<file path="src/rtl/branch_resolve_unit_if.sv">
// Predictor-update channel of branch_resolve_unit: valid/ready handshake plus payload.
// The resolve unit drives the master side; the branch predictor is the slave.
interface branch_resolve_unit_if #(
  parameter int ADDR_W = 32
);
  logic              upd_valid;
  logic              upd_ready;
  logic [ADDR_W-1:0] upd_pc;
  logic              upd_taken;
  logic [ADDR_W-1:0] upd_target;
  logic              upd_is_call;
  logic              upd_is_ret;

  modport master (
    output upd_valid, upd_pc, upd_taken, upd_target, upd_is_call, upd_is_ret,
    input  upd_ready
  );

  modport slave (
    input  upd_valid, upd_pc, upd_taken, upd_target, upd_is_call, upd_is_ret,
    output upd_ready
  );
endinterface

</file>
<file path="src/rtl/branch_resolve_unit.sv">
// EX-stage branch resolution: oldest-fault/mispredict recovery pulse plus a predictor-update FIFO.
// Optional macro BRU_PERF_CNT_EN adds saturating perf_branches / perf_mispred counters.
module branch_resolve_unit #(
  parameter int LANES  = 2,
  parameter int DEPTH  = 4,
  parameter int ADDR_W = 32
) (
  input  logic                       clk,
  input  logic                       resetn,
  input  logic                       flush,
  input  logic [LANES-1:0]           in_valid,
  input  logic [3*LANES-1:0]         in_op,
  input  logic [ADDR_W*LANES-1:0]    in_opA,
  input  logic [ADDR_W*LANES-1:0]    in_opB,
  input  logic [LANES-1:0]           in_pred_taken,
  input  logic [ADDR_W*LANES-1:0]    in_pred_pc,
  input  logic [ADDR_W*LANES-1:0]    in_jump_pc,
  input  logic [ADDR_W*LANES-1:0]    in_link_pc,
  input  logic [LANES-1:0]           in_is_call,
  input  logic [LANES-1:0]           in_is_ret,
  input  logic [LANES-1:0]           in_ds_exc,
  input  logic [LANES-1:0]           in_ds_ri,
  output logic                       mispredict,
  output logic [ADDR_W-1:0]          recover_pc,
  output logic [$clog2(LANES):0]     mis_lane,
  output logic                       adel,
  output logic [ADDR_W-1:0]          badvaddr,
  branch_resolve_unit_if.master      upd,
  output logic [15:0]                drop_cnt
`ifdef BRU_PERF_CNT_EN
  ,
  output logic [31:0]                perf_branches,
  output logic [31:0]                perf_mispred
`endif
);

  localparam int MW = $clog2(LANES) + 1;
  localparam int PW = $clog2(DEPTH);
  localparam int CW = PW + 1;

  typedef struct packed {
    logic [ADDR_W-1:0] pc;
    logic              taken;
    logic [ADDR_W-1:0] target;
    logic              call;
    logic              ret;
  } upd_t;

  function automatic logic cmp_op(input logic [2:0] op, input logic [ADDR_W-1:0] a,
                                  input logic [ADDR_W-1:0] b);
    logic r;
    case (op)
      3'd0:    r = (a == b);
      3'd1:    r = ($signed(a) >= $signed(b));
      3'd2:    r = ($signed(a) <= $signed(b));
      3'd3:    r = (a != b);
      3'd4:    r = ($signed(a) > $signed(b));
      3'd5:    r = ($signed(a) < $signed(b));
      3'd6:    r = 1'b1;
      default: r = 1'b0;
    endcase
    return r;
  endfunction

  logic [LANES-1:0]             res_s, fault_s, wrong_s, squash_s, push_s;
  logic [LANES-1:0][ADDR_W-1:0] tgt_s;
  logic [LANES-1:0][PW-1:0]     slot_s;
  upd_t [LANES-1:0]             ent_s;
  logic                         win_found_s, win_wrong_s, win_fault_s;
  logic [ADDR_W-1:0]            win_tgt_s;
  logic [MW-1:0]                win_idx_s;
  logic                         upd_valid_s, pop_s;
  logic [CW-1:0]                free_s, n_acc_s, n_drop_s;
  logic [16:0]                  drop_sum_s;

  logic                         mispredict_q, mispredict_d, adel_q, adel_d;
  logic [ADDR_W-1:0]            recover_pc_q, recover_pc_d, badvaddr_q, badvaddr_d;
  logic [MW-1:0]                mis_lane_q, mis_lane_d;
  logic [CW-1:0]                count_q, count_d;
  logic [PW-1:0]                wr_ptr_q, wr_ptr_d, rd_ptr_q, rd_ptr_d;
  logic [15:0]                  drop_q, drop_d;
  upd_t                         mem_q [DEPTH];
  upd_t                         head_s;

  // Per-lane resolution and oldest-winner search; lanes after the winner are squashed.
  always_comb begin
    res_s       = '0;
    fault_s     = '0;
    wrong_s     = '0;
    squash_s    = '0;
    tgt_s       = '0;
    ent_s       = '0;
    win_found_s = 1'b0;
    win_wrong_s = 1'b0;
    win_fault_s = 1'b0;
    win_tgt_s   = '0;
    win_idx_s   = MW'(LANES);
    for (int l = 0; l < LANES; l++) begin
      res_s[l]   = in_valid[l] & cmp_op(in_op[3*l +: 3], in_opA[ADDR_W*l +: ADDR_W],
                                        in_opB[ADDR_W*l +: ADDR_W]);
      tgt_s[l]   = res_s[l] ? in_jump_pc[ADDR_W*l +: ADDR_W] : in_link_pc[ADDR_W*l +: ADDR_W];
      fault_s[l] = in_valid[l] & (tgt_s[l][1:0] != 2'b00);
      wrong_s[l] = in_valid[l] &
                   (((in_pred_taken[l] != res_s[l]) & ~in_ds_exc[l] & ~in_ds_ri[l]) |
                    (in_pred_taken[l] & res_s[l] &
                     (in_pred_pc[ADDR_W*l +: ADDR_W] != in_jump_pc[ADDR_W*l +: ADDR_W])));
      ent_s[l]   = '{pc:     in_link_pc[ADDR_W*l +: ADDR_W] - ADDR_W'(8),
                     taken:  res_s[l],
                     target: in_jump_pc[ADDR_W*l +: ADDR_W],
                     call:   in_is_call[l],
                     ret:    in_is_ret[l]};
      if (win_found_s) begin
        squash_s[l] = 1'b1;
      end else if (fault_s[l] | wrong_s[l]) begin
        win_found_s = 1'b1;
        win_wrong_s = wrong_s[l];
        win_fault_s = fault_s[l];
        win_tgt_s   = tgt_s[l];
        win_idx_s   = MW'(l);
      end else begin
        squash_s[l] = 1'b0;
      end
    end
  end

  assign upd_valid_s = (count_q != '0);
  assign pop_s       = upd_valid_s & upd.upd_ready;
  assign free_s      = CW'(DEPTH) - count_q + CW'(pop_s);

  // Lane-ordered push allocation; eligible lanes that do not fit are dropped youngest-first.
  always_comb begin
    push_s   = '0;
    slot_s   = '0;
    n_acc_s  = '0;
    n_drop_s = '0;
    for (int l = 0; l < LANES; l++) begin
      if (!(in_valid[l] & ~squash_s[l] & ~fault_s[l] & ~in_ds_exc[l] & ~flush)) begin
        push_s[l] = 1'b0;
      end else if (n_acc_s < free_s) begin
        push_s[l] = 1'b1;
        slot_s[l] = n_acc_s[PW-1:0];
        n_acc_s   = n_acc_s + CW'(1);
      end else begin
        n_drop_s  = n_drop_s + CW'(1);
      end
    end
    count_d    = count_q - CW'(pop_s) + n_acc_s;
    wr_ptr_d   = wr_ptr_q + n_acc_s[PW-1:0];
    rd_ptr_d   = rd_ptr_q + PW'(pop_s);
    drop_sum_s = {1'b0, drop_q} + 17'(n_drop_s);
    drop_d     = drop_sum_s[16] ? 16'hFFFF : drop_sum_s[15:0];
  end

  always_comb begin
    mispredict_d = 1'b0;
    adel_d       = 1'b0;
    recover_pc_d = '0;
    badvaddr_d   = '0;
    mis_lane_d   = '0;
    if (!flush) begin
      mispredict_d = win_found_s & win_wrong_s & ~win_fault_s;
      adel_d       = win_fault_s;
      recover_pc_d = win_tgt_s;
      badvaddr_d   = win_tgt_s;
      mis_lane_d   = win_idx_s;
    end else begin
      mis_lane_d   = '0;
    end
  end

  always_ff @(posedge clk or negedge resetn) begin
    if (!resetn) begin
      mispredict_q <= 1'b0;
      adel_q       <= 1'b0;
      recover_pc_q <= '0;
      badvaddr_q   <= '0;
      mis_lane_q   <= '0;
      count_q      <= '0;
      wr_ptr_q     <= '0;
      rd_ptr_q     <= '0;
      drop_q       <= '0;
    end else begin
      mispredict_q <= mispredict_d;
      adel_q       <= adel_d;
      recover_pc_q <= recover_pc_d;
      badvaddr_q   <= badvaddr_d;
      mis_lane_q   <= mis_lane_d;
      count_q      <= count_d;
      wr_ptr_q     <= wr_ptr_d;
      rd_ptr_q     <= rd_ptr_d;
      drop_q       <= drop_d;
    end
  end

  // Storage needs no reset: only entries between the pointers are ever observed.
  always_ff @(posedge clk) begin
    for (int l = 0; l < LANES; l++) begin
      if (push_s[l]) begin
        mem_q[wr_ptr_q + slot_s[l]] <= ent_s[l];
      end
    end
  end

  assign head_s          = upd_valid_s ? mem_q[rd_ptr_q] : '0;
  assign upd.upd_valid   = upd_valid_s;
  assign upd.upd_pc      = head_s.pc;
  assign upd.upd_taken   = head_s.taken;
  assign upd.upd_target  = head_s.target;
  assign upd.upd_is_call = head_s.call;
  assign upd.upd_is_ret  = head_s.ret;

  assign mispredict = mispredict_q;
  assign adel       = adel_q;
  assign recover_pc = recover_pc_q;
  assign badvaddr   = badvaddr_q;
  assign mis_lane   = mis_lane_q;
  assign drop_cnt   = drop_q;

`ifdef BRU_PERF_CNT_EN
  logic [31:0] perf_br_q, perf_mis_q, br_inc_s;
  logic [32:0] br_sum_s;

  always_comb begin
    br_inc_s = '0;
    for (int l = 0; l < LANES; l++) begin
      br_inc_s = br_inc_s + 32'(in_valid[l] & ~squash_s[l]);
    end
    br_sum_s = {1'b0, perf_br_q} + {1'b0, br_inc_s};
  end

  always_ff @(posedge clk or negedge resetn) begin
    if (!resetn) begin
      perf_br_q  <= '0;
      perf_mis_q <= '0;
    end else begin
      perf_br_q  <= br_sum_s[32] ? 32'hFFFF_FFFF : br_sum_s[31:0];
      if (mispredict_d && (perf_mis_q != 32'hFFFF_FFFF)) begin
        perf_mis_q <= perf_mis_q + 32'd1;
      end
    end
  end

  assign perf_branches = perf_br_q;
  assign perf_mispred  = perf_mis_q;
`endif

endmodule

</file>
<file path="src/flat_wrapper.sv">
// flat-port wrapper written by rule: the top's interface ports become plain ports
module branch_resolve_unit_flat 
#(
  parameter int LANES  = 2,
  parameter int DEPTH  = 4,
  parameter int ADDR_W = 32
)
  (clk, resetn, flush, in_valid, in_op, in_opA, in_opB, in_pred_taken, in_pred_pc, in_jump_pc, in_link_pc, in_is_call, in_is_ret, in_ds_exc, in_ds_ri, mispredict, recover_pc, mis_lane, adel, badvaddr, drop_cnt, upd_upd_valid, upd_upd_pc, upd_upd_taken, upd_upd_target, upd_upd_is_call, upd_upd_is_ret, upd_upd_ready);
  branch_resolve_unit_if #(.ADDR_W(ADDR_W)) upd_i ();
  input  logic clk;
  input  logic resetn;
  input  logic flush;
  input  logic [LANES-1:0] in_valid;
  input  logic [3*LANES-1:0] in_op;
  input  logic [ADDR_W*LANES-1:0] in_opA;
  input  logic [ADDR_W*LANES-1:0] in_opB;
  input  logic [LANES-1:0] in_pred_taken;
  input  logic [ADDR_W*LANES-1:0] in_pred_pc;
  input  logic [ADDR_W*LANES-1:0] in_jump_pc;
  input  logic [ADDR_W*LANES-1:0] in_link_pc;
  input  logic [LANES-1:0] in_is_call;
  input  logic [LANES-1:0] in_is_ret;
  input  logic [LANES-1:0] in_ds_exc;
  input  logic [LANES-1:0] in_ds_ri;
  output logic mispredict;
  output logic [ADDR_W-1:0] recover_pc;
  output logic [$clog2(LANES):0] mis_lane;
  output logic adel;
  output logic [ADDR_W-1:0] badvaddr;
  output logic [15:0] drop_cnt;
  output wire logic [$bits(upd_i.upd_valid)-1:0] upd_upd_valid;
  output wire logic [$bits(upd_i.upd_pc)-1:0] upd_upd_pc;
  output wire logic [$bits(upd_i.upd_taken)-1:0] upd_upd_taken;
  output wire logic [$bits(upd_i.upd_target)-1:0] upd_upd_target;
  output wire logic [$bits(upd_i.upd_is_call)-1:0] upd_upd_is_call;
  output wire logic [$bits(upd_i.upd_is_ret)-1:0] upd_upd_is_ret;
  input wire logic [$bits(upd_i.upd_ready)-1:0] upd_upd_ready;
  assign upd_upd_valid = upd_i.upd_valid;
  assign upd_upd_pc = upd_i.upd_pc;
  assign upd_upd_taken = upd_i.upd_taken;
  assign upd_upd_target = upd_i.upd_target;
  assign upd_upd_is_call = upd_i.upd_is_call;
  assign upd_upd_is_ret = upd_i.upd_is_ret;
  assign upd_i.upd_ready = upd_upd_ready;
  branch_resolve_unit #(.LANES(LANES), .DEPTH(DEPTH), .ADDR_W(ADDR_W)) u_core (.clk(clk), .resetn(resetn), .flush(flush), .in_valid(in_valid), .in_op(in_op), .in_opA(in_opA), .in_opB(in_opB), .in_pred_taken(in_pred_taken), .in_pred_pc(in_pred_pc), .in_jump_pc(in_jump_pc), .in_link_pc(in_link_pc), .in_is_call(in_is_call), .in_is_ret(in_is_ret), .in_ds_exc(in_ds_exc), .in_ds_ri(in_ds_ri), .mispredict(mispredict), .recover_pc(recover_pc), .mis_lane(mis_lane), .adel(adel), .badvaddr(badvaddr), .upd(upd_i), .drop_cnt(drop_cnt));
endmodule
</file>
<file path="config.mk">
export PLATFORM = ihp-sg13g2
export DESIGN_NAME = branch_resolve_unit_flat
export DESIGN_NICKNAME = d
export VERILOG_FILES = /design/src/rtl/branch_resolve_unit_if.sv /design/src/rtl/branch_resolve_unit.sv /design/src/flat_wrapper.sv
export SDC_FILE = /design/constraint.sdc
export NUM_CORES = 1
export LEC_CHECK = 0
export CAP_MARGIN = 10
export CELL_PAD_IN_SITES_DETAIL_PLACEMENT = 1
export CELL_PAD_IN_SITES_GLOBAL_PLACEMENT = 1
export CORE_ASPECT_RATIO = 1.25
export CORE_UTILIZATION = 49
export DETAILED_ROUTE_END_ITERATION = 16
export DONT_BUFFER_PORTS = 1
export GPL_ROUTABILITY_DRIVEN = 1
export PLACE_DENSITY_LB_ADDON = 0.1
export SLEW_MARGIN = 25
export SYNTH_ARGS = -nofsm -noshare
export SYNTH_HDL_FRONTEND = slang
export SYNTH_SLANG_ARGS = --single-unit
export TNS_END_PERCENT = 5
</file>
<file path="constraint.sdc">
create_clock -name clk -period 4 [get_ports clk]
set_clock_uncertainty 0.1 [all_clocks]
set_input_delay 0.8 -clock clk [delete_from_list [all_inputs] [get_ports clk]]
set_output_delay 0.8 -clock clk [all_outputs]
set_load 0.03 [all_outputs]
</file>
==> results of run 1 <==
==> final timing paths <==
check,slack (ps),depth (start not counted),end,startpoint
setup reg to reg,1500,10,u_core.mem_q[1][16]$_DFFE_PP_,u_core.count_q[0]$_DFF_PN0_
max in group asynchronous,3220,0,u_core.recover_pc[22]$_DFF_PN0_,resetn
setup / recovery,390,15,u_core.mem_q[1][16]$_DFFE_PP_,in_opA[22]
hold / removal,200,2,u_core.mem_q[2][3]$_DFFE_PP_,u_core.mem_q[2][3]$_DFFE_PP_
min in group asynchronous,510,0,u_core.drop_cnt[3]$_DFF_PN0_,resetn
hold reg to reg,200,2,u_core.mem_q[2][3]$_DFFE_PP_,u_core.mem_q[2][3]$_DFFE_PP_
==> critical path, delay by kind of cell <==
| kind | cells | cell delay (ps) |
|---|---|---|
| and+or+nand+nor | 8 | 1500 |
| AOI/OAI and AO/OA | 5 | 880 |
| buffers and inverters | 2 | 440 |
==> power by group <==
| part | total (mW) | switching [mW] | internal (mW) |
|---|---|---|---|
| registers | 6.75 | 0.593 | 6.16 |
| clock network | 3.15 | 1.08 | 2.07 |
| logic | 3.77 | 1.93 | 1.84 |
| total | 13.7 | 3.60 | 10.1 |
==> metal layers <==
layer   wire [um]  vias to the layer above  global-route usage
Metal5        158                        -           0.0006645
Metal4       4224                       12            0.007801
Metal3      55610                      522              0.2445
Metal2      56680                     8937              0.3311
Metal1          -                     8912                   -
==> logic make-up after synthesis <==
family          count (synthesis)
other cells                     1
xor+xnor                      151
buf+inv                       530
flops                         327
compound gates                503
simple gates                  617
mux                           306
==> registers in the layout, summed over array words and instances, names as in the netlist <==
name / flops
u_core.adel: 1
u_core.count_q: 3
u_core.drop_cnt: 16
u_core.mem_q: 268
u_core.mis_lane: 2
u_core.mispredict: 1
u_core.rd_ptr_q: 2
u_core.recover_pc: 32
u_core.wr_ptr_q: 2
==> placed cells by master (no fill, tap or decap), drive strengths merged, types with 10 or more instances in the layout <==
cell type and n:
a221oi 32, mux2 239, and4 12, a21o 14
and2 115, buf 295, mux4 67, or2 19
nor2 58, nor4 35, nand2 128, o21ai 258
nor3 34, inv 227, dfrbpq 327, tiehi 268
nand3b 14, or4 10, nor2b 44, xor2 79
xnor2 72, nand3 25, a22oi 142, a21oi 57
nand4 32, nand2b 78
==> final cells by class <==
cell class | instances | share of cell area
Sequential cell | 327 | 0.3653
Timing Repair Buffer | 238 | 0.04969
Multi-Input combinational cell | 1577 | 0.4535
Clock buffer | 57 | 0.05896
Inverter | 226 | 0.02805
Clock inverter | 1 | 0.0001241
Tie cell | 268 | 0.04435
==> stage by stage <==
step / worst slack (ps) / power [mW] / utilization / hold slack (ps)
3_5_place_dp: 74.42 / 10.53 / 0.5080 / 192.1
4_1_cts: 423.1 / 13.68 / 0.5398 / 199.4
2_1_floorplan: 672.4 / 9.616 / - / 175.8
6_report: 390.7 / 13.67 / 0.5398 / 199.0
3_3_place_gp: 156.2 / 10.42 / 0.5080 / 188.1
5_1_grt: 146.9 / 14.16 / 0.5398 / 212.6
==> flow_results.org, run 1 <==
** Die
- The die covers 103,600 sq um.
- Die Y :: roughly 360 um
- The floorplan has 84 rows.
- Core ar. :: approximately 81,000 sq um
- Count of inserted tapcells :: 0
- Starting density of the core :: 0.4958
- Pin placement for this block handled about 490 I/O pins.
- In this run the horizontal extent of the chip is a little under 300 um.

** Placed design
- Once placement completed, the tool counted placed cells totaling around 2,600.
- The congestion estimate from routability-driven global placement came to 0.6430.
- Port buffering added 0 buffers.
- The wire-length estimate of the detail-placed layout is between 90,000 and 100,000 um.
- Summing all placed instances gives a cell area of 41,260 sq um.

** Clock network
- The later pin in the worst-skew pair is clocked with a latency of 280 ps.
- Count of instances resized after the clock tree is built :: 0
- Total of hold buffers inserted after clock tree synthesis :: 0
- In this run the deepest clock path goes through 3 buffers.
- Clock-pin slew reported for the worst setup and hold paths after clock tree synthesis :: 20 ps
- The H-tree was split into 3 levels.
- The tree is rooted in a sg13g2_buf_16.
- The clock drives around 330 sinks.
- Number of buffers created by CTS :: 50
- TritonCTS built the clock tree.
- After clock tree synthesis, the setup repair step added 0 buffers.

** Synth
- Of the total synthesized cell area, the portion taken by XOR and XNOR cells is 0.05442.
- Share of cell area taken by muxes after synthesis :: 0.1711
- Cell type with the largest total area after synthesis :: sg13g2_dfrbpq_1
- Of the post-synthesis cell area, the dominant cell type holds 0.3978.
- After synthesis, the mean cell area works out to 16.54 sq um.
- Commonest cells in the synthesized netlist :: sg13g2_dfrbpq_1 (327), sg13g2_o21ai_1 (258), sg13g2_mux2_1 (239)
- Fraction of the yosys area taken by sequential cells :: 0.3978
- In this run, synthesis produced a sequential element count of between 300 and 400.
- For this run, the number of Yosys warnings is 1.
- After synthesis, the largest family of logic cells by area is multiplexers.
- In the post-synthesis netlist, the cell with the most instances is sg13g2_dfrbpq_1.
- Synthesized netlist cell count :: around 2,400
- Unique cell type count in the Yosys netlist :: 37
- Share of synthesized cell area in and, or, nand and nor gates :: 0.1429
- Summed instance area of the synthesized netlist :: between 40,000 and 50,000 sq um
- Primary flip-flop cell chosen by synthesis mapping :: sg13g2_dfrbpq_1
- Cell types occupying the most area after synthesis :: sg13g2_dfrbpq_1 (40%), sg13g2_mux2_1 (11%), sg13g2_mux4_1 (6.3%)
- Post-synthesis compound-gate area fraction :: 0.1253

** Critical path
- Of all nets on the critical path, the largest fanout is 8.
- Data on the critical path arrives at its endpoint at about 3700 ps.
- Kind of launch point of the worst setup path :: primary input
- Req. time, crit path :: a little over 4000 ps
- STA classifies the critical path endpoint as a flop.
- Max stage delay cell, worst path :: sg13g2_nand4_1
- Setup CP Type :: primary input to flop
- The critical path goes through or2_1 -> a221oi_1 -> and4_1 -> and2_1 -> nand4_1 -> and4_1 -> or4_1 -> o21ai_1 -> and2_1 -> a22oi_1 -> nor3_2 -> buf_2 -> buf_1 -> a22oi_1 -> o21ai_1.
- On the worst path, the slowest cell contributes a delay of between 200 and 300 ps.

** Routing
- The first detailed-routing pass took 4 iterations.
- Drt total wl :: ~120,000 um
- The routed layout has between 15,000 and 20,000 vias.
- Once detail routing completed, the nets flagged for antenna violations numbered 0.
- Routed length per instance :: 43.31 um
- Number of design rule violations left after detail routing :: 0
- In the routed layout, each cell is associated on average with a via count of just under 7.
- First-iteration detailed-routing DRC count :: 1,101

** Final layout
- In the final layout, flip-flops and latches occupy between 15,000 and 20,000 sq um.
- Area taken by multi-input logic gates :: a little under 20,000 sq um
- After the flow finishes, the layout carries non-filler instances totaling about 2,700.
- Inserted Diodes :: 0
- With fillers left out, the area of the finished cells amounts to 43,850 sq um.
- Of the cells placed in the final design, the portion with a size suffix greater than 1 is 0.05494.
- Final-stage net count :: just over 3,000
- From synthesis to final layout, the design area changed by 8.874%.
- Fill cells in the final layout number ~5,300.

** Pwr
- Power per unit of standard cell area :: ~310 nW/um^2
- In this run the static leakage power is roughly 2300 nW.
- IR Drop Worst-Case VDD :: 0.005098 V

** Timing
- Final hold viol count :: 0
- Slew Limit Headroom :: 0.8048
- The number of max-slew violations in the final report is 0.
- Period minus WS final :: roughly 3600 ps
- Setup violations remaining at the end of the flow were counted as 0.
- In the finished design, the share of the clock period the worst path needs comes to 0.9023.
- For the pin with the worst max-slew slack, the measured transition is 489.4 ps.
- The number of max-fanout violations in the final report came to 0.
- Summed over all failing endpoints, the final setup total negative slack is 0 ps.
- Setup repair after global routing left no endpoint under its margin.
- For this run, the top clock speed supported by timing is between 200 and 300 MHz.

** Run status
- Result of the run :: finished, final reports clean

** Global routing
- Initial antenna violation count :: 0
- The number of global-route vias before repair was slightly below 20,000.
- The first global-routing pass estimated approximately 170,000 um of wire.
- Across every metal layer, demand over resource in global routing totals 0.1440.
- Sum of overflow across all layers after global routing :: 0
- Entering global routing, the biggest net connects 60 pins.

** Worst hold path
- Hold Path Class :: flop to flop

** Flow run
- Max-capacitance violation count :: 0
Power figures use the tool's default switching activity.
==> inputs of run 2 (changes only) <==
--- a/config.mk
+++ b/config.mk
@@ -9,7 +9,7 @@
 export CELL_PAD_IN_SITES_DETAIL_PLACEMENT = 1
 export CELL_PAD_IN_SITES_GLOBAL_PLACEMENT = 1
 export CORE_ASPECT_RATIO = 1.25
-export CORE_UTILIZATION = 49
+export CORE_UTILIZATION = 51
 export DETAILED_ROUTE_END_ITERATION = 16
 export DONT_BUFFER_PORTS = 1
 export GPL_ROUTABILITY_DRIVEN = 1
==> run 2 against run 1 <==
Global-route usage is 0.80 points higher; critical path depth fell by 1; worst setup slack got worse by 120 ps; design area increased by 0.30%; critical path type unchanged; critical endpoint is now u_core.mem_q[2][44]$_DFFE_PP_; largest cell class unchanged; largest power group unchanged.
==> flow_results.org, run 2 (synthesis results as in run 1) <==
** Die
- Starting density of the core :: 0.5177
- Die Area :: 100,000 sq um
- In this run the horizontal extent of the chip is approximately 290 um.
- Number of placement rows :: just over 80
- Die Y :: roughly 350 um
- Count of inserted tapcells :: 0
- Ports placed on the boundary :: between 400 and 500
- Core ar. :: 77,810 sq um

** Critical path
- Start of the worst register-to-register path :: u_core.count_q[0]$_DFF_PN0_
- In this design, the stage delay of the slowest critical-path cell is around 420 ps.
- Kind of launch point of the worst setup path :: primary input
- Data arrives at the worst endpoint at between 3000 and 4000 ps.
- Minimum setup slack among reg-to-reg paths :: roughly 1600 ps
- Worst-path maximum fanout :: 7
- Req. time, crit path :: roughly 4100 ps
- By startpoint and endpoint, the worst setup path is classified as primary input to flop.
- The worst setup path is captured at a flop.
- The worst register-to-register path ends at u_core.mem_q[3][49]$_DFFE_PP_.
- Max stage delay cell, worst path :: sg13g2_nand4_1
- Number of cells on the worst reg-to-reg path :: 10
- Cell Chain, Critical Path :: or2_1 -> a221oi_1 -> and4_1 -> and2_1 -> nand4_1 -> and4_1 -> nor4_2 -> nand3_1 -> nand2_1 -> nand4_1 -> nand2b_1 -> buf_2 -> buf_1 -> o21ai_1

** Placed design
- Detailed placement finished with a half-perimeter wire length of 97,660 um.
- Routability-driven placement finished with a final weighted congestion of approximately 0.62.
- Input/output buffers :: 0
- Placement-stage worst setup slack :: -3.330 ps

** Flow run
- Max-capacitance violation count :: 0

** Final layout
- Most common library cell in the layout ignoring fill and taps :: sg13g2_dfrbpq_1
- Of the cells placed in the final design, the portion with a size suffix greater than 1 is 0.06327.
- Fillers :: 5,005
- Relative to the synthesized area, the layout overhead comes to 9.203%.
- Top library cells by usage in the layout, fill and taps aside :: sg13g2_dfrbpq_1 (327), sg13g2_tiehi (268), sg13g2_o21ai_1 (258), sg13g2_mux2_1 (239), sg13g2_inv_1 (227)
- After the last flow step, the layout net total stands at 3,023.
- The repair_antennas step left the layout with diodes totalling 0.
- The register with the most flip-flops in the layout has 268 of them.

** Worst hold path
- Capture endpoint of the worst hold path :: u_core.mem_q[2][65]$_DFFE_PP_
- The worst hold path begins at u_core.mem_q[2][65]$_DFFE_PP_.
- The path class of the tightest hold or removal check is flop to flop.
- Along the worst hold path, the cell count comes to 2.

** Pwr
- Power per unit of standard cell area :: 310.9 nW/um^2
- Clock network fraction of total power :: 0.231
- IR Drop Worst-Case VDD :: roughly 0.0073 V
- The share of total power dissipated in combinational logic is 0.274.
- Of the total power, registers draw 0.495.
- The internal portion of the total power is about 10 mW.
- In this run the static leakage power is approximately 2100 nW.
- Share of total power consumed by net switching :: 0.2631
- Net Switching :: about 3.6 mW

** Routing
- Via density :: around 7
- The detailed router finished its first iteration with 1,462 violations.
- The routed design has 119,200 um of wire.
- In the detailed route, the total length drawn on Metal3 is between 50,000 and 60,000 um.
- Highest metal layer used by the detailed router :: Metal5
- Detail Route Antenna Nets :: 0
- Routed length per instance :: about 44 um
- In the routed design, unresolved DRC markers number 0.
- Routed wl Metal4 :: 5965 um
- In the final routing, the length of wire on Metal2 measures between 60,000 and 70,000 um.
- Summing over every cut layer, the via total after detailed routing is 18,879.
- First-pass DRT Iterations :: 7

** Timing
- The clock period could shrink to about 3700 ps.
- Unrepaired setup endpoints after global routing :: false
- Final period utilization :: 0.9324
- Count of final max-slew check failures :: 0
- Fmax :: between 200 and 300 MHz
- Setup TNS :: 0 ps
- Slew Limit Headroom :: 0.7826
- For the pin with the worst max-slew slack, the measured transition is 545.0 ps.
- The number of failing hold endpoints at the final stage came to 0.
- The number of max-fanout violations in the final report came to 0.
- Setup WS post-layout :: 270.6 ps
- Total setup violations reported at the end of the flow :: 0

** Clock network
- # Post-CTS Setup Buffers :: 0
- The longest clock path from root to sink contains 3 buffers.
- Worst-skew pair later-pin latency :: roughly 280 ps
- The clock tree synthesis step divided the H-tree into 3 levels.
- Counting the buffers created by CTS gives 50.
- Count of instances resized after the clock tree is built :: 0
- Buffers inserted to repair hold after CTS numbered 0.
- After clock tree synthesis, the clock-pin slew on the worst setup and hold paths is around 30 ps.
- TritonCTS built the clock tree.
- Clock tree synthesis selected as its root buffer the cell sg13g2_buf_16.
- For this design, the sink count on the clock tree is between 300 and 400.

** Global routing
- Via count of the first global-routing pass :: approximately 19,000
- Entering global routing, the biggest net connects 60 pins.
- The first global-routing pass estimated ~170,000 um of wire.
- Across every metal layer, demand over resource in global routing totals 0.1520.
- Global routing finished with a remaining overflow of 0.
- Initial antenna violation count :: 0

** Run status
- The flow ran to the end, and the final reports show no timing, DRC or antenna violations.
## run 2: cell types whose count changed in the layout (fill, tap and decap cells not counted)
cell | before | now
sg13g2_buf_1 | 166 | 137
sg13g2_buf_2 | 43 | 52
sg13g2_buf_8 | 18 | 26
sg13g2_buf_4 | 11 | 16
## run 2: worst max-delay path, delay by kind of cell
kind / cells / cell delay, ps
buffers and inverters: 2 / 320
AND/OR/NAND/NOR: 10 / 2350
AO/OA/AOI/OAI: 2 / 310
## run 2: worst max-delay path by stage
stage,start,end,cells after the start
6_report,in_opA[22],u_core.mem_q[2][44]$_DFFE_PP_,14
3_3_place_gp,in_opA[22],u_core.mem_q[2][16]$_DFFE_PP_,14
4_1_cts,in_opA[22],u_core.mem_q[2][17]$_DFFE_PP_,14
5_1_grt,in_opA[22],u_core.drop_cnt[11]$_DFF_PN0_,16
2_1_floorplan,in_opB[26],u_core.mem_q[0][22]$_DFFE_PP_,19
3_5_place_dp,in_opA[22],u_core.drop_cnt[11]$_DFF_PN0_,16
## run 2: per-stage QoR
| step | utilization | hold slack [ps] | std cells | area (sq um) | total power [mW] |
|---|---|---|---|---|---|
| finish | 0.5653 | 196.4 | 2687 | 43990 | 13.67 |
| global route | 0.5653 | 215.0 | 2687 | 43990 | 14.16 |
| CTS | 0.5653 | 201.0 | 2687 | 43990 | 13.66 |
| detailed placement | 0.5320 | 191.2 | 2629 | 41400 | 10.51 |
| floorplan | - | 175.8 | 2702 | 42220 | 9.616 |
| global placement | 0.5320 | 186.7 | 2629 | 41400 | 10.39 |
## run 2: area by class of cell
class	instances	area [sq um]	area share
clock buffer	57	2586	0.05878
timing repair buffer	231	2312	0.05255
sequential	327	16020	0.3642
multi-input combinational	1577	19890	0.4522
tie	268	1945	0.04422
inverter	226	1230	0.02797
clock inverter	1	5.443	0.0001237
## run 2: per-layer routing
layer | up-vias | GRT usage
Metal5 | - | 0
Metal4 | 12 | 0.01062
Metal3 | 633 | 0.2321
Metal2 | 9351 | 0.3795
Metal1 | 8883 | -
## run 2: power by group through the flow
stage / Sequential (mW) / Clock (mW) / Combinational (mW)
after detailed placement: 6.78 / 0 / 3.72
after floorplan: 6.49 / 0 / 3.13
final: 6.76 / 3.16 / 3.75
after global placement: 6.74 / 0 / 3.64
after CTS: 6.76 / 3.15 / 3.76
after global routing: 6.85 / 3.27 / 4.03
==> inputs of run 3 (changes only) <==
--- a/config.mk
+++ b/config.mk
@@ -9,7 +9,7 @@
 export CELL_PAD_IN_SITES_DETAIL_PLACEMENT = 1
 export CELL_PAD_IN_SITES_GLOBAL_PLACEMENT = 1
 export CORE_ASPECT_RATIO = 1.25
-export CORE_UTILIZATION = 51
+export CORE_UTILIZATION = 46
 export DETAILED_ROUTE_END_ITERATION = 16
 export DONT_BUFFER_PORTS = 1
 export GPL_ROUTABILITY_DRIVEN = 1
==> constraint.sdc (replaced) <==
create_clock -name clk -period 3.33 [get_ports clk]
set_clock_uncertainty 0.1 [all_clocks]
set_input_delay 0.666 -clock clk [delete_from_list [all_inputs] [get_ports clk]]
set_output_delay 0.666 -clock clk [all_outputs]
set_load 0.03 [all_outputs]
==> run 3 against run 2 <==
Sequential cell count is the same; highest routed layer unchanged; final cell count grew 3.6%; routed wire length grew 0.96%; hold slack gained 3.9 ps.
==> flow_results.org, run 3 (synthesis results as in run 1) <==
** Global routing
- Sum of overflow across all layers after global routing :: 0
- The initial antenna violation count came to 0.
- Via count of the first global-routing pass :: around 19,000
- Global-route total usage across every layer :: 0.1397
- Largest net degree at the start of global routing :: 60
- First-pass GRT wire length :: approximately 170,000 um

** Die
- Number of placement rows :: just under 90
- The floorplan step defined a die boundary enclosing 109,600 sq um.
- ~500 I/O pins were placed.
- The die is about 370 um tall.
- Overall die width :: around 300 um
- The region available for standard cell placement spans 86,820 sq um.
- Count of inserted tapcells :: 0
- For this configuration, the core starts out at a cell density of 0.4639.

** Worst hold path
- The path class of the tightest hold or removal check is flop to flop.
- In this run the most critical hold path is launched from u_core.mem_q[2][34]$_DFFE_PP_.
- Capture endpoint of the worst hold path :: u_core.mem_q[2][34]$_DFFE_PP_
- WHS Path Cells :: 2

** Critical path
- The slowest stage of the critical path is the sg13g2_nand3_1 cell.
- Along the worst path, the maximum fanout reaches 8.
- At the worst endpoint, the arrival time is 3270 ps.
- The signal on the critical path passes through nor2b_1 -> nor4_2 -> nand4_1 -> buf_2 -> or4_1 -> buf_1 -> nand2b_2 -> a221oi_1 -> nand3_1 -> buf_4 -> mux2_2 -> buf_1 -> nor3_2 -> a22oi_1 -> nor2_2 -> buf_8 -> buf_2 -> o21ai_1.
- STA classifies the critical path startpoint as a primary input.
- Critical path's largest stage delay :: roughly 300 ps
- Minimum setup slack among reg-to-reg paths :: about 1000 ps
- Data on the critical path is required at its endpoint by 3390 ps.
- Together, buffers and inverters on the worst path number 6.
- The worst setup path is captured at a flop.
- The startpoint identified for the worst register-to-register timing path is u_core.drop_cnt[3]$_DFF_PN0_.
- Setup CP Type :: primary input to flop
- R2R Path End :: u_core.drop_cnt[4]$_DFF_PN0_
- Number of cells on the worst reg-to-reg path :: 11
- The cell family contributing the most delay on the critical path is simple AND/OR/NAND/NOR gates.

** Run status
- The flow ran to the end, and the final reports show no timing, DRC or antenna violations.

** Timing
- Actual transition at the worst max-transition pin :: ~460 ps
- Of the available clock period, the critical path in the final layout requires 0.9642.
- The number of max-fanout violations in the final report was 0.
- Slew Limit Headroom :: 0.8185
- Setup repair after global routing could not meet its margin everywhere.
- Derived from the worst setup path, the maximum achievable clock frequency is between 300 and 400 MHz.
- After routing, the total negative slack on setup checks comes to 0 ps.
- The worst path needs 3211 ps of the cycle, external delays included.
- Total setup violations reported at the end of the flow :: 0
- Count of final max-slew check failures :: 0
- Final hold viol count :: 0
- On the final layout, the worst hold slack is roughly 200 ps.

** Placed design
- DP HPWL :: between 90,000 and 100,000 um
- Input/output buffers :: 0
- Cell area reported after detailed placement :: 43,180 sq um
- Including well taps, the total number of placed cells is 2,717.
- The congestion estimate from routability-driven global placement came to 0.6744.

** Final layout
- For this run, the number of standard cells in the final layout without fillers is roughly 2,800.
- Fraction of final layout cells sized beyond drive strength 1 :: 0.09443
- Top library cells by usage in the layout, fill and taps aside :: sg13g2_dfrbpq_1 (327), sg13g2_tiehi (268), sg13g2_o21ai_1 (258), sg13g2_mux2_1 (238), sg13g2_inv_1 (227)
- The register with the most flip-flops in the layout has about 270 of them.
- The finished cells cover about 46,000 sq um.
- Relative to the synthesized area, the layout overhead comes to 14.32%.
- The library cell used most frequently in the layout, excluding fill and tap cells, is sg13g2_dfrbpq_1.
- After the last flow step, the layout net total stands at approximately 3,100.
- The repair_antennas step left the layout with diodes totalling 0.

** Pwr
- Combinational share of power :: 0.281
- Part of the total power dissipated in sequential elements :: 0.490
- Power per unit of standard cell area :: ~360 nW/um^2
- Clock network fraction of total power :: 0.229
- Tot Pwr :: about 17 mW
- The analysis attributes to net switching a power of between 4 and 5 mW.
- Share of total power consumed by net switching :: 0.2645
- Internal power :: 12.17 mW
- Static power due to leakage :: 2607 nW
- IR Drop Worst-Case VDD :: a little over 0.008 V

** Routing
- Dividing the detail-routed wire length by the instance count gives 43.21 um.
- The routed layout has about 19,000 vias.
- First-iteration detailed-routing DRC count :: between 1,000 and 1,500
- First-pass DRT Iterations :: 5
- Drt total wl :: 120,300 um
- Via density :: ~6.7
- Number of design rule violations left after detail routing :: 0
- Detail Route Antenna Nets :: 0

** Clock network
- Maximum level of the CTS H-tree :: 3
- Buffers inserted during clock tree synthesis total 50.
- Largest buffer count on any clock path :: 3
- Clock-pin slew reported for the worst setup and hold paths after clock tree synthesis :: 30 ps
- Clock tree synthesis found a total of 327 sinks.
- The clock reaches the later pin of the worst-skew pair after 280 ps.
- In this run the clock root is driven by a sg13g2_buf_16.
- CTS tree :: done

** Flow run
- Max-capacitance violation count :: 0
## run 3: area by class of cell
cell class | count | area [sq um]
Timing Repair Buffer | 329 | 4307
Clock inverter | 1 | 5.443
Sequential cell | 327 | 16020
Clock buffer | 57 | 2586
Tie cell | 268 | 1945
Inverter | 226 | 1230
Multi-Input combinational cell | 1577 | 19950
Fill cell | 5637 | 40770
## run 3: stage by stage
stage / utilization / setup WS, ps
final: 0.5304 / 119.1
after global routing: 0.5304 / -18.69
after CTS: 0.5279 / 7.264
after detailed placement: 0.4973 / -495.8
after global placement: 0.4971 / -440.5
after floorplan: - / 136.4
## run 3: power by group through the flow
| stage | Clock (mW) | Combinational, mW | Sequential, mW |
|---|---|---|---|
| 2_1_floorplan | 0 | 3.76 | 7.80 |
| 3_5_place_dp | 0 | 4.61 | 8.14 |
| 3_3_place_gp | 0 | 4.51 | 8.09 |
| 5_1_grt | 3.94 | 4.99 | 8.21 |
| 6_report | 3.80 | 4.64 | 8.10 |
| 4_1_cts | 3.80 | 4.65 | 8.10 |
## run 3: worst max path at each step
stage                from                            end  slack [ps]  cells past startpoint
2_1_floorplan  in_opB[26]  u_core.mem_q[0][22]$_DFFE_PP_         140                     19
3_3_place_gp   in_opA[63]   u_core.mem_q[2][2]$_DFFE_PP_        -440                     17
3_5_place_dp   in_opB[58]   u_core.mem_q[2][2]$_DFFE_PP_        -500                     17
4_1_cts        in_opB[55]   u_core.mem_q[2][2]$_DFFE_PP_           7                     19
5_1_grt        in_opA[22]  u_core.mem_q[3][28]$_DFFE_PP_         -20                     17
6_report       in_opA[60]  u_core.mem_q[3][32]$_DFFE_PP_         120                     18
## run 3: metal layers
metal	track usage	share of wire	wire length [um]
Metal3	0.2334	0.47	56360
Metal2	0.3307	0.50	60340
Metal5	0.0002832	0.00054	65
Metal4	0.003224	0.030	3569
## run 3: tightest hold or removal path, stage by stage, from the launching register on
cell and delay (ps):
sg13g2_dfrbpq_1 170, sg13g2_inv_1 40, sg13g2_o21ai_1 60
## run 3: timing repair
item,CTS,global route
endpoints found under the setup margin,132,267
pin swaps,4,13
setup buffers,4,6
gates resized for setup,5,25
hold buffers,0,0
